`config.mk`:
```
export PLATFORM = ihp-sg13g2
export DESIGN_NAME = j1_uart
export DESIGN_NICKNAME = d
export VERILOG_FILES = /design/src/rtl/j1_uart.sv
export SDC_FILE = /design/constraint.sdc
export NUM_CORES = 1
export LEC_CHECK = 0
export BUFFER_PORTS_ARGS = -buffer_cell sg13g2_buf_2
export CORE_MARGIN = 20
export CORE_UTILIZATION = 60
export CTS_BUF_LIST = sg13g2_buf_4 sg13g2_buf_8
export CTS_CLUSTER_DIAMETER = 80
export CTS_CLUSTER_SIZE = 5
export DETAILED_ROUTE_END_ITERATION = 10
export PLACE_DENSITY = 0.84
export SETUP_SLACK_MARGIN = 0.1
export SKIP_CTS_REPAIR_TIMING = 1
export SLEW_MARGIN = 20
export SYNTH_ARGS = -nofsm -noshare
export SYNTH_HDL_FRONTEND = slang
export SYNTH_SLANG_ARGS = --single-unit
```
`constraint.sdc`:
```
create_clock -name clk -period 1.5 [get_ports clk]
set_input_delay 0.075 -clock clk [delete_from_list [all_inputs] [get_ports clk]]
set_output_delay 0.075 -clock clk [all_outputs]
set_load 0.005 [all_outputs]
```
`src/rtl/j1_uart.sv`:
```
`timescale 1ns/1ps
// j1_uart -- 8N1 UART peripheral on the J1 data bus.
//   Four word registers at BASE_ADR..BASE_ADR+3:
//     0 DATA   W: push TX byte, R: pop RX byte ({8'h0,byte}, 0 when empty)
//     1 STATUS [0] rx_valid [1] tx_full [2] tx_idle [3] rx_ovr [4] tx_ovr [5] frame_err
//              ([5:3] sticky, write-1-to-clear)
//     2 DIV    bit period = DIV+1 clocks, minimum 3, latched at each frame start
//     3 CTRL   [0] rx_irq_en [1] tx_irq_en
//   Ports:
//     clk, reset_n          clock, asynchronous active-low reset
//     dbus_adr/re/we/dat_i  core bus strobes (single cycle, no stall)
//     dbus_dat_o            registered read data, 0 when not selected
//     uart_rxd / uart_txd   serial line in (asynchronous) / out
//     irq                   registered level interrupt
module j1_uart #(
  parameter logic [15:0] BASE_ADR    = 16'h3FF8,
  parameter int          TX_DEPTH    = 4,
  parameter int          RX_DEPTH    = 4,
  parameter logic [15:0] DEFAULT_DIV = 16'd433
) (
  input  logic        clk,
  input  logic        reset_n,
  input  logic [15:0] dbus_adr,
  input  logic        dbus_re,
  input  logic        dbus_we,
  input  logic [15:0] dbus_dat_i,
  output logic [15:0] dbus_dat_o,
  input  logic        uart_rxd,
  output logic        uart_txd,
  output logic        irq
);
  localparam int TXW = $clog2(TX_DEPTH);
  localparam int RXW = $clog2(RX_DEPTH);

  typedef enum logic [1:0] {S_IDLE, S_START, S_DATA, S_STOP} state_e;

  // Bus decode; a write beats a simultaneous read
  logic       sel, wr_en, rd_en;
  logic [1:0] ra;
  assign sel   = (dbus_adr[15:2] == BASE_ADR[15:2]);
  assign ra    = dbus_adr[1:0];
  assign wr_en = sel & dbus_we;
  assign rd_en = sel & dbus_re & ~dbus_we;

  logic [15:0] div_q, dat_o_q;
  logic [1:0]  ctrl_q;
  logic        rx_ovr_q, tx_ovr_q, ferr_q, irq_q;

  // TX FIFO
  logic [7:0]   tx_mem [TX_DEPTH];
  logic [TXW:0] tx_wp_q, tx_rp_q;
  logic         tx_empty, tx_full, tx_push, tx_pop, tx_ovr_set;
  assign tx_empty   = (tx_wp_q == tx_rp_q);
  assign tx_full    = (tx_wp_q[TXW] != tx_rp_q[TXW]) && (tx_wp_q[TXW-1:0] == tx_rp_q[TXW-1:0]);
  assign tx_push    = wr_en && (ra == 2'd0) && !tx_full;
  assign tx_ovr_set = wr_en && (ra == 2'd0) && tx_full;

  // RX FIFO; a full FIFO still accepts a push when a pop happens on the same edge
  logic [7:0]   rx_mem [RX_DEPTH];
  logic [RXW:0] rx_wp_q, rx_rp_q;
  logic         rx_empty, rx_full, rx_pop, rx_push_req, rx_push, rx_ovr_set, ferr_set;
  assign rx_empty   = (rx_wp_q == rx_rp_q);
  assign rx_full    = (rx_wp_q[RXW] != rx_rp_q[RXW]) && (rx_wp_q[RXW-1:0] == rx_rp_q[RXW-1:0]);
  assign rx_pop     = rd_en && (ra == 2'd0) && !rx_empty;
  assign rx_push    = rx_push_req && (!rx_full || rx_pop);
  assign rx_ovr_set = rx_push_req && rx_full && !rx_pop;

  // TX state
  state_e      tx_st_q, tx_st_d;
  logic [15:0] tx_cnt_q, tx_cnt_d, tx_div_q, tx_div_d;
  logic [2:0]  tx_bit_q, tx_bit_d;
  logic [7:0]  tx_sh_q, tx_sh_d;
  logic        txd_q, txd_d, tx_load, tx_end, tx_idle;
  assign tx_end  = (tx_cnt_q == tx_div_q);
  assign tx_idle = tx_empty && (tx_st_q == S_IDLE);

  always_comb begin
    tx_st_d  = tx_st_q;
    tx_cnt_d = tx_cnt_q + 16'd1;
    tx_div_d = tx_div_q;
    tx_bit_d = tx_bit_q;
    tx_sh_d  = tx_sh_q;
    tx_load  = 1'b0;
    tx_pop   = 1'b0;
    txd_d    = 1'b1;
    case (tx_st_q)
      S_IDLE: begin
        tx_cnt_d = '0;
        tx_load  = !tx_empty;
      end
      S_START: if (tx_end) begin
        tx_st_d  = S_DATA;
        tx_cnt_d = '0;
        tx_bit_d = '0;
      end
      S_DATA: if (tx_end) begin
        tx_cnt_d = '0;
        tx_sh_d  = {1'b0, tx_sh_q[7:1]};
        if (tx_bit_q == 3'd7) tx_st_d = S_STOP;
        else                  tx_bit_d = tx_bit_q + 3'd1;
      end
      S_STOP: if (tx_end) begin
        tx_cnt_d = '0;
        tx_st_d  = S_IDLE;
        tx_load  = !tx_empty;
      end
      default: tx_st_d = S_IDLE;
    endcase
    // Frame start: pop the FIFO into the shifter and latch the divisor
    if (tx_load) begin
      tx_st_d  = S_START;
      tx_cnt_d = '0;
      tx_div_d = div_q;
      tx_sh_d  = tx_mem[tx_rp_q[TXW-1:0]];
      tx_pop   = 1'b1;
    end
    // Line level is derived from next state so uart_txd is a clean flop output
    if (tx_st_d == S_START)     txd_d = 1'b0;
    else if (tx_st_d == S_DATA) txd_d = tx_sh_d[0];
  end

  // RX state
  state_e      rx_st_q, rx_st_d;
  logic [15:0] rx_cnt_q, rx_cnt_d, rx_div_q, rx_div_d;
  logic [2:0]  rx_bit_q, rx_bit_d;
  logic [7:0]  rx_sh_q, rx_sh_d;
  logic        rx_s1_q, rx_s2_q, rx_prev_q, rx_end;
  assign rx_end = (rx_cnt_q == rx_div_q);

  always_comb begin
    rx_st_d     = rx_st_q;
    rx_cnt_d    = rx_cnt_q + 16'd1;
    rx_div_d    = rx_div_q;
    rx_bit_d    = rx_bit_q;
    rx_sh_d     = rx_sh_q;
    rx_push_req = 1'b0;
    ferr_set    = 1'b0;
    case (rx_st_q)
      S_IDLE: begin
        rx_cnt_d = '0;
        if (rx_prev_q && !rx_s2_q) begin
          rx_st_d  = S_START;
          rx_div_d = div_q;
        end
      end
      // Half a bit after the edge: still low means a real start bit
      S_START: if (rx_cnt_q == {1'b0, rx_div_q[15:1]}) begin
        rx_cnt_d = '0;
        rx_bit_d = '0;
        rx_st_d  = rx_s2_q ? S_IDLE : S_DATA;
      end
      S_DATA: if (rx_end) begin
        rx_cnt_d = '0;
        rx_sh_d  = {rx_s2_q, rx_sh_q[7:1]};
        if (rx_bit_q == 3'd7) rx_st_d = S_STOP;
        else                  rx_bit_d = rx_bit_q + 3'd1;
      end
      S_STOP: if (rx_end) begin
        rx_cnt_d    = '0;
        rx_st_d     = S_IDLE;
        rx_push_req = rx_s2_q;
        ferr_set    = !rx_s2_q;
      end
      default: rx_st_d = S_IDLE;
    endcase
  end

  // Register read mux
  logic [15:0] rdata;
  always_comb begin
    rdata = '0;
    case (ra)
      2'd0: if (!rx_empty) rdata = {8'h00, rx_mem[rx_rp_q[RXW-1:0]]};
      2'd1: rdata = {10'd0, ferr_q, tx_ovr_q, rx_ovr_q, tx_idle, tx_full, !rx_empty};
      2'd2: rdata = div_q;
      default: rdata = {14'd0, ctrl_q};
    endcase
  end

  logic wr_st;
  assign wr_st = wr_en && (ra == 2'd1);

  // Data storage, no reset
  always_ff @(posedge clk) begin
    if (tx_push) tx_mem[tx_wp_q[TXW-1:0]] <= dbus_dat_i[7:0];
    if (rx_push) rx_mem[rx_wp_q[RXW-1:0]] <= rx_sh_q;
    tx_sh_q <= tx_sh_d;
    rx_sh_q <= rx_sh_d;
  end

  // Control state
  always_ff @(posedge clk or negedge reset_n) begin
    if (!reset_n) begin
      tx_wp_q   <= '0;
      tx_rp_q   <= '0;
      rx_wp_q   <= '0;
      rx_rp_q   <= '0;
      tx_st_q   <= S_IDLE;
      tx_cnt_q  <= '0;
      tx_div_q  <= DEFAULT_DIV;
      tx_bit_q  <= '0;
      txd_q     <= 1'b1;
      rx_st_q   <= S_IDLE;
      rx_cnt_q  <= '0;
      rx_div_q  <= DEFAULT_DIV;
      rx_bit_q  <= '0;
      rx_s1_q   <= 1'b1;
      rx_s2_q   <= 1'b1;
      rx_prev_q <= 1'b1;
      div_q     <= DEFAULT_DIV;
      ctrl_q    <= '0;
      rx_ovr_q  <= 1'b0;
      tx_ovr_q  <= 1'b0;
      ferr_q    <= 1'b0;
      dat_o_q   <= '0;
      irq_q     <= 1'b0;
    end else begin
      if (tx_push) tx_wp_q <= tx_wp_q + 1'b1;
      if (tx_pop)  tx_rp_q <= tx_rp_q + 1'b1;
      if (rx_push) rx_wp_q <= rx_wp_q + 1'b1;
      if (rx_pop)  rx_rp_q <= rx_rp_q + 1'b1;
      tx_st_q   <= tx_st_d;
      tx_cnt_q  <= tx_cnt_d;
      tx_div_q  <= tx_div_d;
      tx_bit_q  <= tx_bit_d;
      txd_q     <= txd_d;
      rx_st_q   <= rx_st_d;
      rx_cnt_q  <= rx_cnt_d;
      rx_div_q  <= rx_div_d;
      rx_bit_q  <= rx_bit_d;
      rx_s1_q   <= uart_rxd;
      rx_s2_q   <= rx_s1_q;
      rx_prev_q <= rx_s2_q;
      if (wr_en && (ra == 2'd2)) div_q  <= (dbus_dat_i < 16'd3) ? 16'd3 : dbus_dat_i;
      if (wr_en && (ra == 2'd3)) ctrl_q <= dbus_dat_i[1:0];
      // Set wins over a same-cycle write-1-to-clear
      rx_ovr_q <= (rx_ovr_q & ~(wr_st & dbus_dat_i[3])) | rx_ovr_set;
      tx_ovr_q <= (tx_ovr_q & ~(wr_st & dbus_dat_i[4])) | tx_ovr_set;
      ferr_q   <= (ferr_q   & ~(wr_st & dbus_dat_i[5])) | ferr_set;
      dat_o_q  <= rd_en ? rdata : 16'd0;
      irq_q    <= (ctrl_q[0] & !rx_empty) | (ctrl_q[1] & tx_idle);
    end
  end

  assign dbus_dat_o = dat_o_q;
  assign uart_txd   = txd_q;
  assign irq        = irq_q;
endmodule
```
==> impl_results.md, run 1 <==
* Status: finished, violations left
* Violated checks: setup timing
* Nets at 1209
* P_sw at 0.00297 W
* Post-synthesis sequential area ratio at 54.6%
* Mapped cell area at 18600 µm²
* Largest family of logic cells by synthesized area: multiplexers
* GRT Residual Overflow at 0
* Number of cells produced by synthesis at 905
* Die Ht at 216 µm
* Core area at 29900 µm²
* Layout cell share with drive strength beyond 1 at 18.8%
* Simple-Gate Fraction of Synth Area at 12.7%
* H-tree depth at 3
* Post-route cell area at 21900 µm²
* Warnings from Yosys at 1
* I/O Buffers at 54
* Global placement routability congestion at 0.553
* Combinational share of power at 15.5%
* Io pins at 55
* Startpoint types: flop
* Max-slew violation count at 0
* Synth-to-layout area growth at 17.7%
* Die Width at 216 µm
* Synthesized flop and latch total at 208
* Initial Util at 62.4%
* HPWL Detailed at 24100 µm
* First-pass GRT wire length at 49700 µm
* Leak at 664 nW
* Setup WS post-layout at -0.0830 ns
* TritonCTS clock tree: built
* Detail Route Antenna Nets at 0
* Peak VDD IR at 14000 µV
* Setup TNS at -1.83 ns
* Clk pwr share at 29.3%
* Setup CP Type: flop to flop
* Area occupied by multi-input gates at 7540 µm²
* DR WL/cell at 27.8 µm
* Worst skew pair latency at 0.29 ns
* Initial antenna violation count at 0
* First drt pass iteration count at 5
* Complex-gate fraction of the synthesized area at 6.12%
* Sequential cell area at 10200 µm²
* Seq pwr share at 55.2%
* Final hold vios at 0
* Dpl cell area at 19900 µm²
* Mux cell area share after synthesis at 13.4%
* Xor and xnor area share after synthesis at 7.63%
* CP Capture Type: flop
* Cell internal pwr at 0.0119 W
* Clock slew at reported path FFs at 0.03 ns
* # DRC at 0
* Vias at 7455
* Die footprint at 46800 µm²
* Well-Tap Cells at 0
* Root buffer cell: buf_8
* Pin count of the biggest net entering global routing at 9
* Via density per instance at 6.33
* Max Fclk at 632 MHz
* Row cnt at 45
* Crit Path Max Fanout at 5
* Tot GR Track Use at 8.93%
* Slew HR at 88.5%
* Hold Path Class: primary input to flop
* Unrepaired setup endpoints after global routing: yes
* Crit path required time at 1.66 ns
* Avg Cell Area, Syn at 20.6 µm²
* Drt initial violations at 458
* Fill cells at 1170
* Crit-path cells: xnor2_1 -> nand4_1 -> nor4_2 -> buf_2 -> nand3b_1 -> buf_2 -> buf_8 -> o21ai_1 -> o21ai_1
* PD cells at 678 nW/µm²
* Part of the cycle the worst path needs at 106%
* TritonCTS buffer count at 51
* Number of global-route vias before repair at 7350
* Number of max-cap violations at 0
* CP max stage cell: nor4_2
* Setup violations, final at 44
* Tmin final at 1.58 ns
* N_diodes at 0
* Max-fanout violation count at 0
* CTS max path bufs at 3
* CTS Sinks at 208
* Critical path arrival at 1.74 ns
* Detailed Route WL at 32800 µm
* Slowest stage delay, CP at 0.27 ns
* Sw frac at 20.0%
* Slew at the pin with the worst max-slew slack at 0.288 ns
* Skew final at 0.0117 ns
* Yosys cell types at 35
[flip-flops by register name, indices dropped and copies added, names as in the netlist, 8 cells and up]
signal,cells
dbus_dat_o,16
rx_cnt_q,16
rx_mem,32
tx_mem,32
tx_cnt_q,16
rx_sh_q,8
div_q,16
rx_div_q,16
tx_div_q,16
tx_sh_q,8
[final cells by class]
cell class                 count  area share (%)
clock buffer                  57            6.13
clock inverter                 1          0.0331
inverter                      33           0.819
multi-input combinational    585            34.4
sequential                   208            46.6
tie                           80            2.65
timing repair buffer         213            9.37
[worst max-delay path: cells and delay by family (launching register included)]
kind | cells | cell delay, ns
and+or+nand+nor | 3 | 0.55
buffers and inverters | 3 | 0.38
xor gates and xnor gates | 1 | 0.14
DFF | 1 | 0.20
AOI/OAI and AO/OA | 2 | 0.18
[routing by layer]
layer | vias to the layer above | global-route usage, % | routed length [µm]
Metal5 | - | 0.154 | 96
Metal2 | 3409 | 23.4 | 17700
Metal4 | 6 | 0.196 | 1640
Metal1 | 3772 | - | -
Metal3 | 268 | 13.2 | 13300
[cell usage after synthesis (all sizes together)]
library cell  count  share of area (%)
nor3             13               0.75
inv              33               0.96
nor2             63                2.5
and2             16               0.78
and4              7               0.54
a21oi            33                1.9
xnor2            50                3.9
or4               2               0.16
dfrbpq          208                 55
and3              7               0.48
nor2b             7               0.34
tiehi             1              0.039
a22oi            23                1.3
nand3b            5               0.34
nand2            45                1.8
xor2             48                3.7
nand2b            4               0.19
mux2            104                 10
o21ai            42                2.0
a21o             10               0.68
a221oi            2               0.16
mux4             16                3.3
nand4            26                1.5
or3               1              0.068
nor4             12               0.93
nand3            31                1.5
buf              78                4.5
or2              18               0.88
[power groups by stage]
stage	logic, W	clock network (W)	registers (W)
floorplan	0.00177	0	0.00818
global placement	0.00202	0	0.00823
detailed placement	0.00209	0	0.00824
CTS	0.00211	0.00436	0.00818
global route	0.00250	0.00460	0.00822
finish	0.00231	0.00435	0.00820
[stage by stage]
step                      util [%]  setup slack (ns)  total power [W]  cells  hold WS, ns
after floorplan                  -             0.121          0.00995    984        0.126
after global placement        66.5            0.0226           0.0103   1083        0.189
after detailed placement      66.5           -0.0327           0.0103   1083        0.190
after CTS                     71.0           -0.0518           0.0147   1141       -0.114
after global routing          73.4            -0.170           0.0153   1177       0.0191
final                         73.4           -0.0830           0.0149   1177       0.0394
[logic make-up after synthesis]
family                    count (synthesis)
and+or+nand+nor                         257
DFF                                     208
muxes                                   120
buffers and inverters                   111
AOI/OAI and AO/OA                       110
xor gates and xnor gates                 98
other                                     1
[placed cells by master, fill, tap and decap left out, types with 3 or more instances in the layout]
master and n:
a21o_1 10, a21oi_1 22, a21oi_2 11, a22oi_1 23, and2_1 16, and3_1 7
and4_1 7, buf_1 105, buf_2 76, buf_4 7, buf_8 70, dfrbpq_1 188
dfrbpq_2 20, dlygate4sd3_1 12, inv_1 33, mux2_1 103, mux4_1 16, nand2_1 40
nand2_2 5, nand2b_1 3, nand3_1 31, nand3b_1 5, nand4_1 26, nor2_1 43
nor2_2 20, nor2b_1 7, nor3_1 8, nor3_2 5, nor4_1 8, nor4_2 4
o21ai_1 42, or2_1 18, tiehi 80, xnor2_1 50, xor2_1 48
[worst paths after layout]
check	from	to	slack [ns]	cells past startpoint
max	rx_div_q[15]$_DFFE_PN0P_	rx_bit_q[0]$_DFFE_PN0P_	-0.08	9
min	dbus_dat_i[0]	tx_mem[1][0]$_DFFE_PP_	0.04	2
max reg2reg	rx_div_q[15]$_DFFE_PN0P_	rx_bit_q[0]$_DFFE_PN0P_	-0.08	9
min reg2reg	rx_s1_q$_DFF_PN1_	rx_s2_q$_DFF_PN1_	0.21	0
max in group asynchronous	reset_n	rx_div_q[6]$_DFFE_PN0P_	0.89	4
min in group asynchronous	reset_n	tx_bit_q[0]$_DFFE_PN0P_	0.05	1
Note: power is estimated with default switching activity, not from simulation.
==> run 2, diff against run 1 <==
--- a/config.mk
+++ b/config.mk
@@ -12,7 +12,7 @@
 export CTS_CLUSTER_DIAMETER = 80
 export CTS_CLUSTER_SIZE = 5
 export DETAILED_ROUTE_END_ITERATION = 10
-export PLACE_DENSITY = 0.84
+export PLACE_DENSITY = 0.82
 export SETUP_SLACK_MARGIN = 0.1
 export SKIP_CTS_REPAIR_TIMING = 1
 export SLEW_MARGIN = 20
==> run 2 against run 1 <==
The run still ends with setup timing unresolved. Critical endpoint is now rx_mem[3][6]$_DFFE_PP_. Cell count rose by 1.2%. Die area did not move. First-iteration DRC count fell by 18%. Core utilization rose by 0.15 points. Cell area rose by 0.20%.
==> impl_results.md, run 2 (synthesis gave the netlist of run 1 again) <==
* Startpoint types: flop (unchanged)
* Worst r2r dst: rx_mem[3][6]$_DFFE_PP_ (was rx_bit_q[0]$_DFFE_PN0P_)
* Slew at the pin with the worst max-slew slack at 0.285 ns (was 0.288 ns)
* Combinational share of power at 15.9% (was 15.5%)
* Depth of the worst hold-timing path at 2 (unchanged)
* Initial antenna violation count at 0 (unchanged)
* Setup CP Type: flop to flop (unchanged)
* Well-Tap Cells at 0 (unchanged)
* Max Fclk at 615 MHz (was 632 MHz)
* Die Width at 216 µm (unchanged)
* Number of max-cap violations at 0 (unchanged)
* Violated checks: setup timing (unchanged)
* DR WL/cell at 28.6 µm (was 27.8 µm)
* Peak VDD IR at 6350 µV (was 14000 µV)
* Slew HR at 88.6% (was 88.5%)
* Clock slew at reported path FFs at 0.03 ns (about the same)
* Layout cell share with drive strength beyond 1 at 18.4% (was 18.8%)
* Part of the cycle the worst path needs at 108% (was 106%)
* Tmin final at 1.63 ns (was 1.58 ns)
* Setup WS post-layout at -0.126 ns (was -0.0830 ns)
* Seq pwr share at 54.8% (was 55.2%)
* P_sw at 0.00304 W (was 0.00297 W)
* Die Ht at 216 µm (unchanged)
* Root buffer cell: buf_8 (unchanged)
* H-tree depth at 3 (unchanged)
* CP max stage cell: nand4_1 (was nor4_2)
* Via density per instance at 6.30 (was 6.33)
* Core area at 29900 µm² (unchanged)
* Unrepaired setup endpoints after global routing: yes (unchanged)
* Synth-to-layout area growth at 17.9% (was 17.7%)
* Number of global-route vias before repair at 7414 (was 7350)
* CTS max path bufs at 3 (unchanged)
* CP Capture Type: flop (unchanged)
* Max-slew violation count at 0 (unchanged)
* Global placement routability congestion at 0.534 (was 0.553)
* Detailed Route WL at 34000 µm (was 32800 µm)
* First-pass GRT wire length at 50100 µm (was 49700 µm)
* Critical path arrival at 1.78 ns (was 1.74 ns)
* FF-to-FF path depth at 9 (unchanged)
* Pin count of the biggest net entering global routing at 9 (unchanged)
* Most used cell, CP: buf_2
* R2R Path Start: rx_cnt_q[14]$_DFF_PN0_ (was rx_div_q[15]$_DFFE_PN0P_)
* Sw frac at 20.3% (was 20.0%)
* CTS Sinks at 208 (unchanged)
* Most frequent cells in the layout: dfrbpq_1, buf_1, mux2_1 (unchanged)
* Max-fanout violation count at 0 (unchanged)
* PD cells at 681 nW/µm² (was 678 nW/µm²)
* I/O Buffers at 54 (unchanged)
* Slowest stage delay, CP at 0.21 ns (was 0.27 ns)
* Status: finished, violations left (unchanged)
* Hold Path Class: primary input to flop (unchanged)
* Row cnt at 45 (unchanged)
* N_diodes at 0 (unchanged)
* Detail Route Antenna Nets at 0 (unchanged)
* Initial Util at 62.4% (unchanged)
* Tot GR Track Use at 9.10% (was 8.93%)
* Io pins at 55 (unchanged)
* Most common cell after layout, fill and taps aside: dfrbpq_1 (unchanged)
* Min-delay src: dbus_dat_i[7] (was dbus_dat_i[0])
* Setup violations, final at 45 (was 44)
* First drt pass iteration count at 4 (was 5)
* Leak at 658 nW (was 664 nW)
* Skew final at 0.0131 ns (was 0.0117 ns)
* Setup TNS at -4.17 ns (was -1.83 ns)
* TritonCTS clock tree: built (unchanged)
* Crit path required time at 1.66 ns (about the same)
* Hold_ws at 0.0153 ns (was 0.0394 ns)
* # DRC at 0 (unchanged)
* Clk pwr share at 29.3% (about the same)
* Vias at 7508 (was 7455)
* Crit-path cells: xnor2_1 -> nand4_1 -> nor4_2 -> buf_2 -> o21ai_1 -> buf_2 -> nor3_2 -> buf_4 -> mux2_1 (was xnor2_1 -> nand4_1 -> nor4_2 -> buf_2 -> nand3b_1 -> buf_2 -> buf_8 -> o21ai_1 -> o21ai_1)
* HPWL Detailed at 24000 µm (was 24100 µm)
* TritonCTS buffer count at 51 (unchanged)
* Worst reg-to-reg setup slack at -0.13 ns (was -0.08 ns)
* Final hold vios at 0 (unchanged)
* Hold Crit Endpoint: div_q[7]$_DFFE_PN1P_ (was tx_mem[1][0]$_DFFE_PP_)
* Drt initial violations at 375 (was 458)
* GRT Residual Overflow at 0 (unchanged)
* Die footprint at 46800 µm² (unchanged)
* Nets at 1223 (was 1209)
* Worst skew pair latency at 0.29 ns (about the same)
* Cell internal pwr at 0.0119 W (about the same)
* Crit Path Max Fanout at 6 (was 5)
[run 2: worst max path at each step]
stage               cells after the start                    from                     end  slack [ns]
floorplan                               9   rx_cnt_q[0]$_DFF_PN0_  rx_mem[3][1]$_DFFE_PP_        0.12
global placement                        7  rx_cnt_q[13]$_DFF_PN0_    rx_sh_q[3]$_DFFE_PP_        0.02
detailed placement                      7  rx_cnt_q[13]$_DFF_PN0_    rx_sh_q[4]$_DFFE_PP_       -0.06
CTS                                     7  rx_cnt_q[13]$_DFF_PN0_    rx_sh_q[4]$_DFFE_PP_       -0.13
global route                            9  rx_cnt_q[14]$_DFF_PN0_    rx_sh_q[3]$_DFFE_PP_       -0.19
finish                                  9  rx_cnt_q[14]$_DFF_PN0_  rx_mem[3][6]$_DFFE_PP_       -0.13
[run 2: through the flow]
step | setup slack, ns | area, µm² | total power (W) | std cells | utilization, %
floorplan | 0.121 | 19200 | 0.00995 | 984 | -
global placement | 0.0245 | 19900 | 0.0103 | 1096 | 66.8
detailed placement | -0.0627 | 19900 | 0.0103 | 1096 | 66.8
CTS | -0.132 | 21300 | 0.0147 | 1154 | 71.3
global route | -0.190 | 22000 | 0.0154 | 1191 | 73.6
finish | -0.126 | 22000 | 0.0150 | 1191 | 73.6
[run 2: cell type report]
type | instances | area, µm²
clock buffer | 57 | 1340
multi-input combinational | 585 | 7540
inverter | 33 | 180
fill | 1193 | 7900
tie | 80 | 581
clock inverter | 1 | 7.26
timing repair buffer | 227 | 2110
sequential | 208 | 10200
[run 2: critical path: cells and delay by family (launching register included)]
kind | cells | cell delay, ns
compound gates | 1 | 0.08
xor+xnor | 1 | 0.13
buf+inv | 3 | 0.43
flops | 1 | 0.19
mux | 1 | 0.18
simple gates | 3 | 0.50
[run 2: power groups by stage]
stage                     combinational (W)  sequential (W)  clock [W]
after global routing                0.00257         0.00822    0.00463
after floorplan                     0.00177         0.00818          0
after CTS                           0.00211         0.00818    0.00439
final                               0.00238         0.00820    0.00439
after detailed placement            0.00208         0.00824          0
after global placement              0.00203         0.00823          0
[run 2: per-layer routing]
layer,vias to the layer above,GRT usage (%),routed length (µm)
Metal1,3802,-,-
Metal2,3405,23.6,18200
Metal3,301,13.5,13800
Metal4,0,0.579,2000
Metal5,-,0,0
==> run 3, diff against run 2 <==
--- a/config.mk
+++ b/config.mk
@@ -5,6 +5,7 @@
 export SDC_FILE = /design/constraint.sdc
 export NUM_CORES = 1
 export LEC_CHECK = 0
+export ABC_CLOCK_PERIOD_IN_PS = 1500
 export BUFFER_PORTS_ARGS = -buffer_cell sg13g2_buf_2
 export CORE_MARGIN = 20
 export CORE_UTILIZATION = 60
@@ -15,7 +16,7 @@
 export PLACE_DENSITY = 0.82
 export SETUP_SLACK_MARGIN = 0.1
 export SKIP_CTS_REPAIR_TIMING = 1
-export SLEW_MARGIN = 20
+export SLEW_MARGIN = 25
 export SYNTH_ARGS = -nofsm -noshare
 export SYNTH_HDL_FRONTEND = slang
 export SYNTH_SLANG_ARGS = --single-unit
==> constraint.sdc (replaced) <==
create_clock -name clk -period 1.5 [get_ports clk]
set_input_delay 0.225 -clock clk [delete_from_list [all_inputs] [get_ports clk]]
set_output_delay 0.225 -clock clk [all_outputs]
set_load 0.005 [all_outputs]
==> run 3 against run 2 <==
Sequential share of layout area rose by 0.21 points. Non-clock buffer count down 13. Register-to-register slack gained 0.19 ns. Flip-flop and latch count unchanged. Largest cell class unchanged. Routed wire length shrank 5.9%. Worst hold slack gained 0.047 ns. Maximum frequency is 13% higher. Cell count fell by 1.1%. Core utilization fell by 0.31 points. Critical path type unchanged. The run now ends clean. Combinational power fell by 3%. Power fell by 0.79%.
==> impl_results.md, run 3 (synthesis gave the netlist of run 1 again) <==
* Status: finished clean (was finished, violations left)
* Peak VDD IR at 12800 µV (was 6350 µV)
* Most frequent cells in the layout: dfrbpq_1, buf_1, mux2_1 (unchanged)
* Hold_ws at 0.0624 ns (was 0.0153 ns)
* Core area at 29900 µm² (unchanged)
* HPWL Detailed at 23800 µm (was 24000 µm)
* CP Capture Type: flop (unchanged)
* GRT Residual Overflow at 0 (unchanged)
* First drt pass iteration count at 5 (was 4)
* Number of max-cap violations at 0 (unchanged)
* Worst reg-to-reg setup slack at 0.06 ns (was -0.13 ns)
* Die Ht at 216 µm (unchanged)
* Layout cell share with drive strength beyond 1 at 19.5% (was 18.4%)
* N_diodes at 0 (unchanged)
* TritonCTS buffer count at 51 (unchanged)
* Fill cells at 1221 (was 1193)
* PnR Total Power at 0.0148 W (was 0.0150 W)
* Max-slew violation count at 0 (unchanged)
* FF-to-FF path depth at 8 (was 9)
* H-tree depth at 3 (unchanged)
* Clock slew at reported path FFs at 0.03 ns (about the same)
* Skew final at 0.00774 ns (was 0.0131 ns)
* Root buffer cell: buf_8 (unchanged)
* Drt initial violations at 348 (was 375)
* I/O Buffers at 54 (unchanged)
* Well-Tap Cells at 0 (unchanged)
* Vias at 7186 (was 7508)
* Die footprint at 46800 µm² (unchanged)
* Part of the cycle the worst path needs at 96.0% (was 108%)
* Nets at 1210 (was 1223)
* First-pass GRT wire length at 49500 µm (was 50100 µm)
* Slew HR at 88.9% (was 88.6%)
* Detail Route Antenna Nets at 0 (unchanged)
* Row cnt at 45 (unchanged)
* Setup CP Type: flop to flop (unchanged)
* Synth-to-layout area growth at 17.4% (was 17.9%)
* Crit Path Max Fanout at 6 (unchanged)
* Unrepaired setup endpoints after global routing: yes (unchanged)
* TritonCTS clock tree: built (unchanged)
* Most common cell after layout, fill and taps aside: dfrbpq_1 (unchanged)
* Critical path arrival at 1.60 ns (was 1.78 ns)
* Detailed Route WL at 32000 µm (was 34000 µm)
* Final hold vios at 0 (unchanged)
* Max-fanout violation count at 0 (unchanged)
* Via density per instance at 6.10 (was 6.30)
* # DRC at 0 (unchanged)
* Setup violations, final at 0 (was 45)
* Max Fclk at 694 MHz (was 615 MHz)
* Slew at the pin with the worst max-slew slack at 0.279 ns (was 0.285 ns)
* Critical Path Source: rx_div_q[7]$_DFFE_PN1P_ (was rx_cnt_q[14]$_DFF_PN0_)
* Startpoint types: flop (unchanged)
* PD cells at 678 nW/µm² (was 681 nW/µm²)
* CTS Sinks at 208 (unchanged)
* Tmin final at 1.44 ns (was 1.63 ns)
* Tot GR Track Use at 8.88% (was 9.10%)
* Depth of the worst hold-timing path at 2 (unchanged)
* Io pins at 55 (unchanged)
* Crit path required time at 1.66 ns (about the same)
* Hold Path Class: primary input to flop (unchanged)
* Global placement routability congestion at 0.535 (was 0.534)
* Number of global-route vias before repair at 7340 (was 7414)
* DR WL/cell at 27.2 µm (was 28.6 µm)
* Hold Crit Endpoint: rx_s1_q$_DFF_PN1_ (was div_q[7]$_DFFE_PN1P_)
* Initial antenna violation count at 0 (unchanged)
* Pin count of the biggest net entering global routing at 9 (unchanged)
* Leak at 659 nW (was 658 nW)
* CTS max path bufs at 3 (unchanged)
* Worst r2r dst: rx_mem[0][6]$_DFFE_PP_ (was rx_mem[3][6]$_DFFE_PP_)
* R2R Path Start: rx_div_q[7]$_DFFE_PN1P_ (was rx_cnt_q[14]$_DFF_PN0_)
* Die Width at 216 µm (unchanged)
* Worst skew pair latency at 0.28 ns (was 0.29 ns)
* Min-delay src: uart_rxd (was dbus_dat_i[7])
* Initial Util at 62.4% (unchanged)
==> run 3: per-stage QoR <==
| step | TNS [ns] | setup WS, ns | util (%) | area, µm² | cells |
|---|---|---|---|---|---|
| 2_1_floorplan | 0 | 0.121 | - | 19200 | 984 |
| 3_3_place_gp | -0.0437 | -0.00641 | 67.0 | 20000 | 1100 |
| 3_5_place_dp | -1.47 | -0.0993 | 67.0 | 20000 | 1100 |
| 4_1_cts | -0.0232 | -0.0232 | 71.5 | 21400 | 1158 |
| 5_1_grt | -1.40 | -0.0646 | 73.2 | 21900 | 1178 |
| 6_report | 0 | 0.0597 | 73.2 | 21900 | 1178 |
==> run 3: area by class of cell <==
cell class	instances	area, µm²	area share (%)
clock buffer	57	1340	6.14
clock inverter	1	7.26	0.0332
inverter	33	180	0.821
multi-input combinational	585	7580	34.6
sequential	208	10200	46.7
tie	80	581	2.65
timing repair buffer	214	1970	9.02
==> run 3: routing by layer <==
layer,up-vias,track usage (%),routed length (µm)
Metal5,-,0,1
Metal4,2,0.0187,811
Metal3,158,13.1,13200
Metal2,3254,23.6,18000
Metal1,3772,-,-
==> run 3: report_power, final <==
group          internal [W]  switching, W
logic               0.00110       0.00121
clock network       0.00278       0.00156
registers           0.00803      0.000168
total                0.0119       0.00293
==> run 3: worst max path at each step <==
stage                                         end  slack (ns)
after global placement     tx_mem[1][3]$_DFFE_PP_      -0.006
after CTS                 rx_bit_q[1]$_DFFE_PN0P_       -0.02
after detailed placement   tx_mem[1][7]$_DFFE_PP_        -0.1
after floorplan            rx_mem[3][1]$_DFFE_PP_        0.12
after global routing       rx_mem[0][6]$_DFFE_PP_       -0.06
final                      rx_mem[0][6]$_DFFE_PP_        0.06
==> run 3: worst max-delay path: stages (launching register included) <==
cell and delay (ns):
dfrbpq_1 0.18, xor2_1 0.13, nand4_1 0.16, nor4_2 0.23, o21ai_1 0.10, buf_4 0.11
nor3_2 0.12, buf_2 0.13, mux2_1 0.16
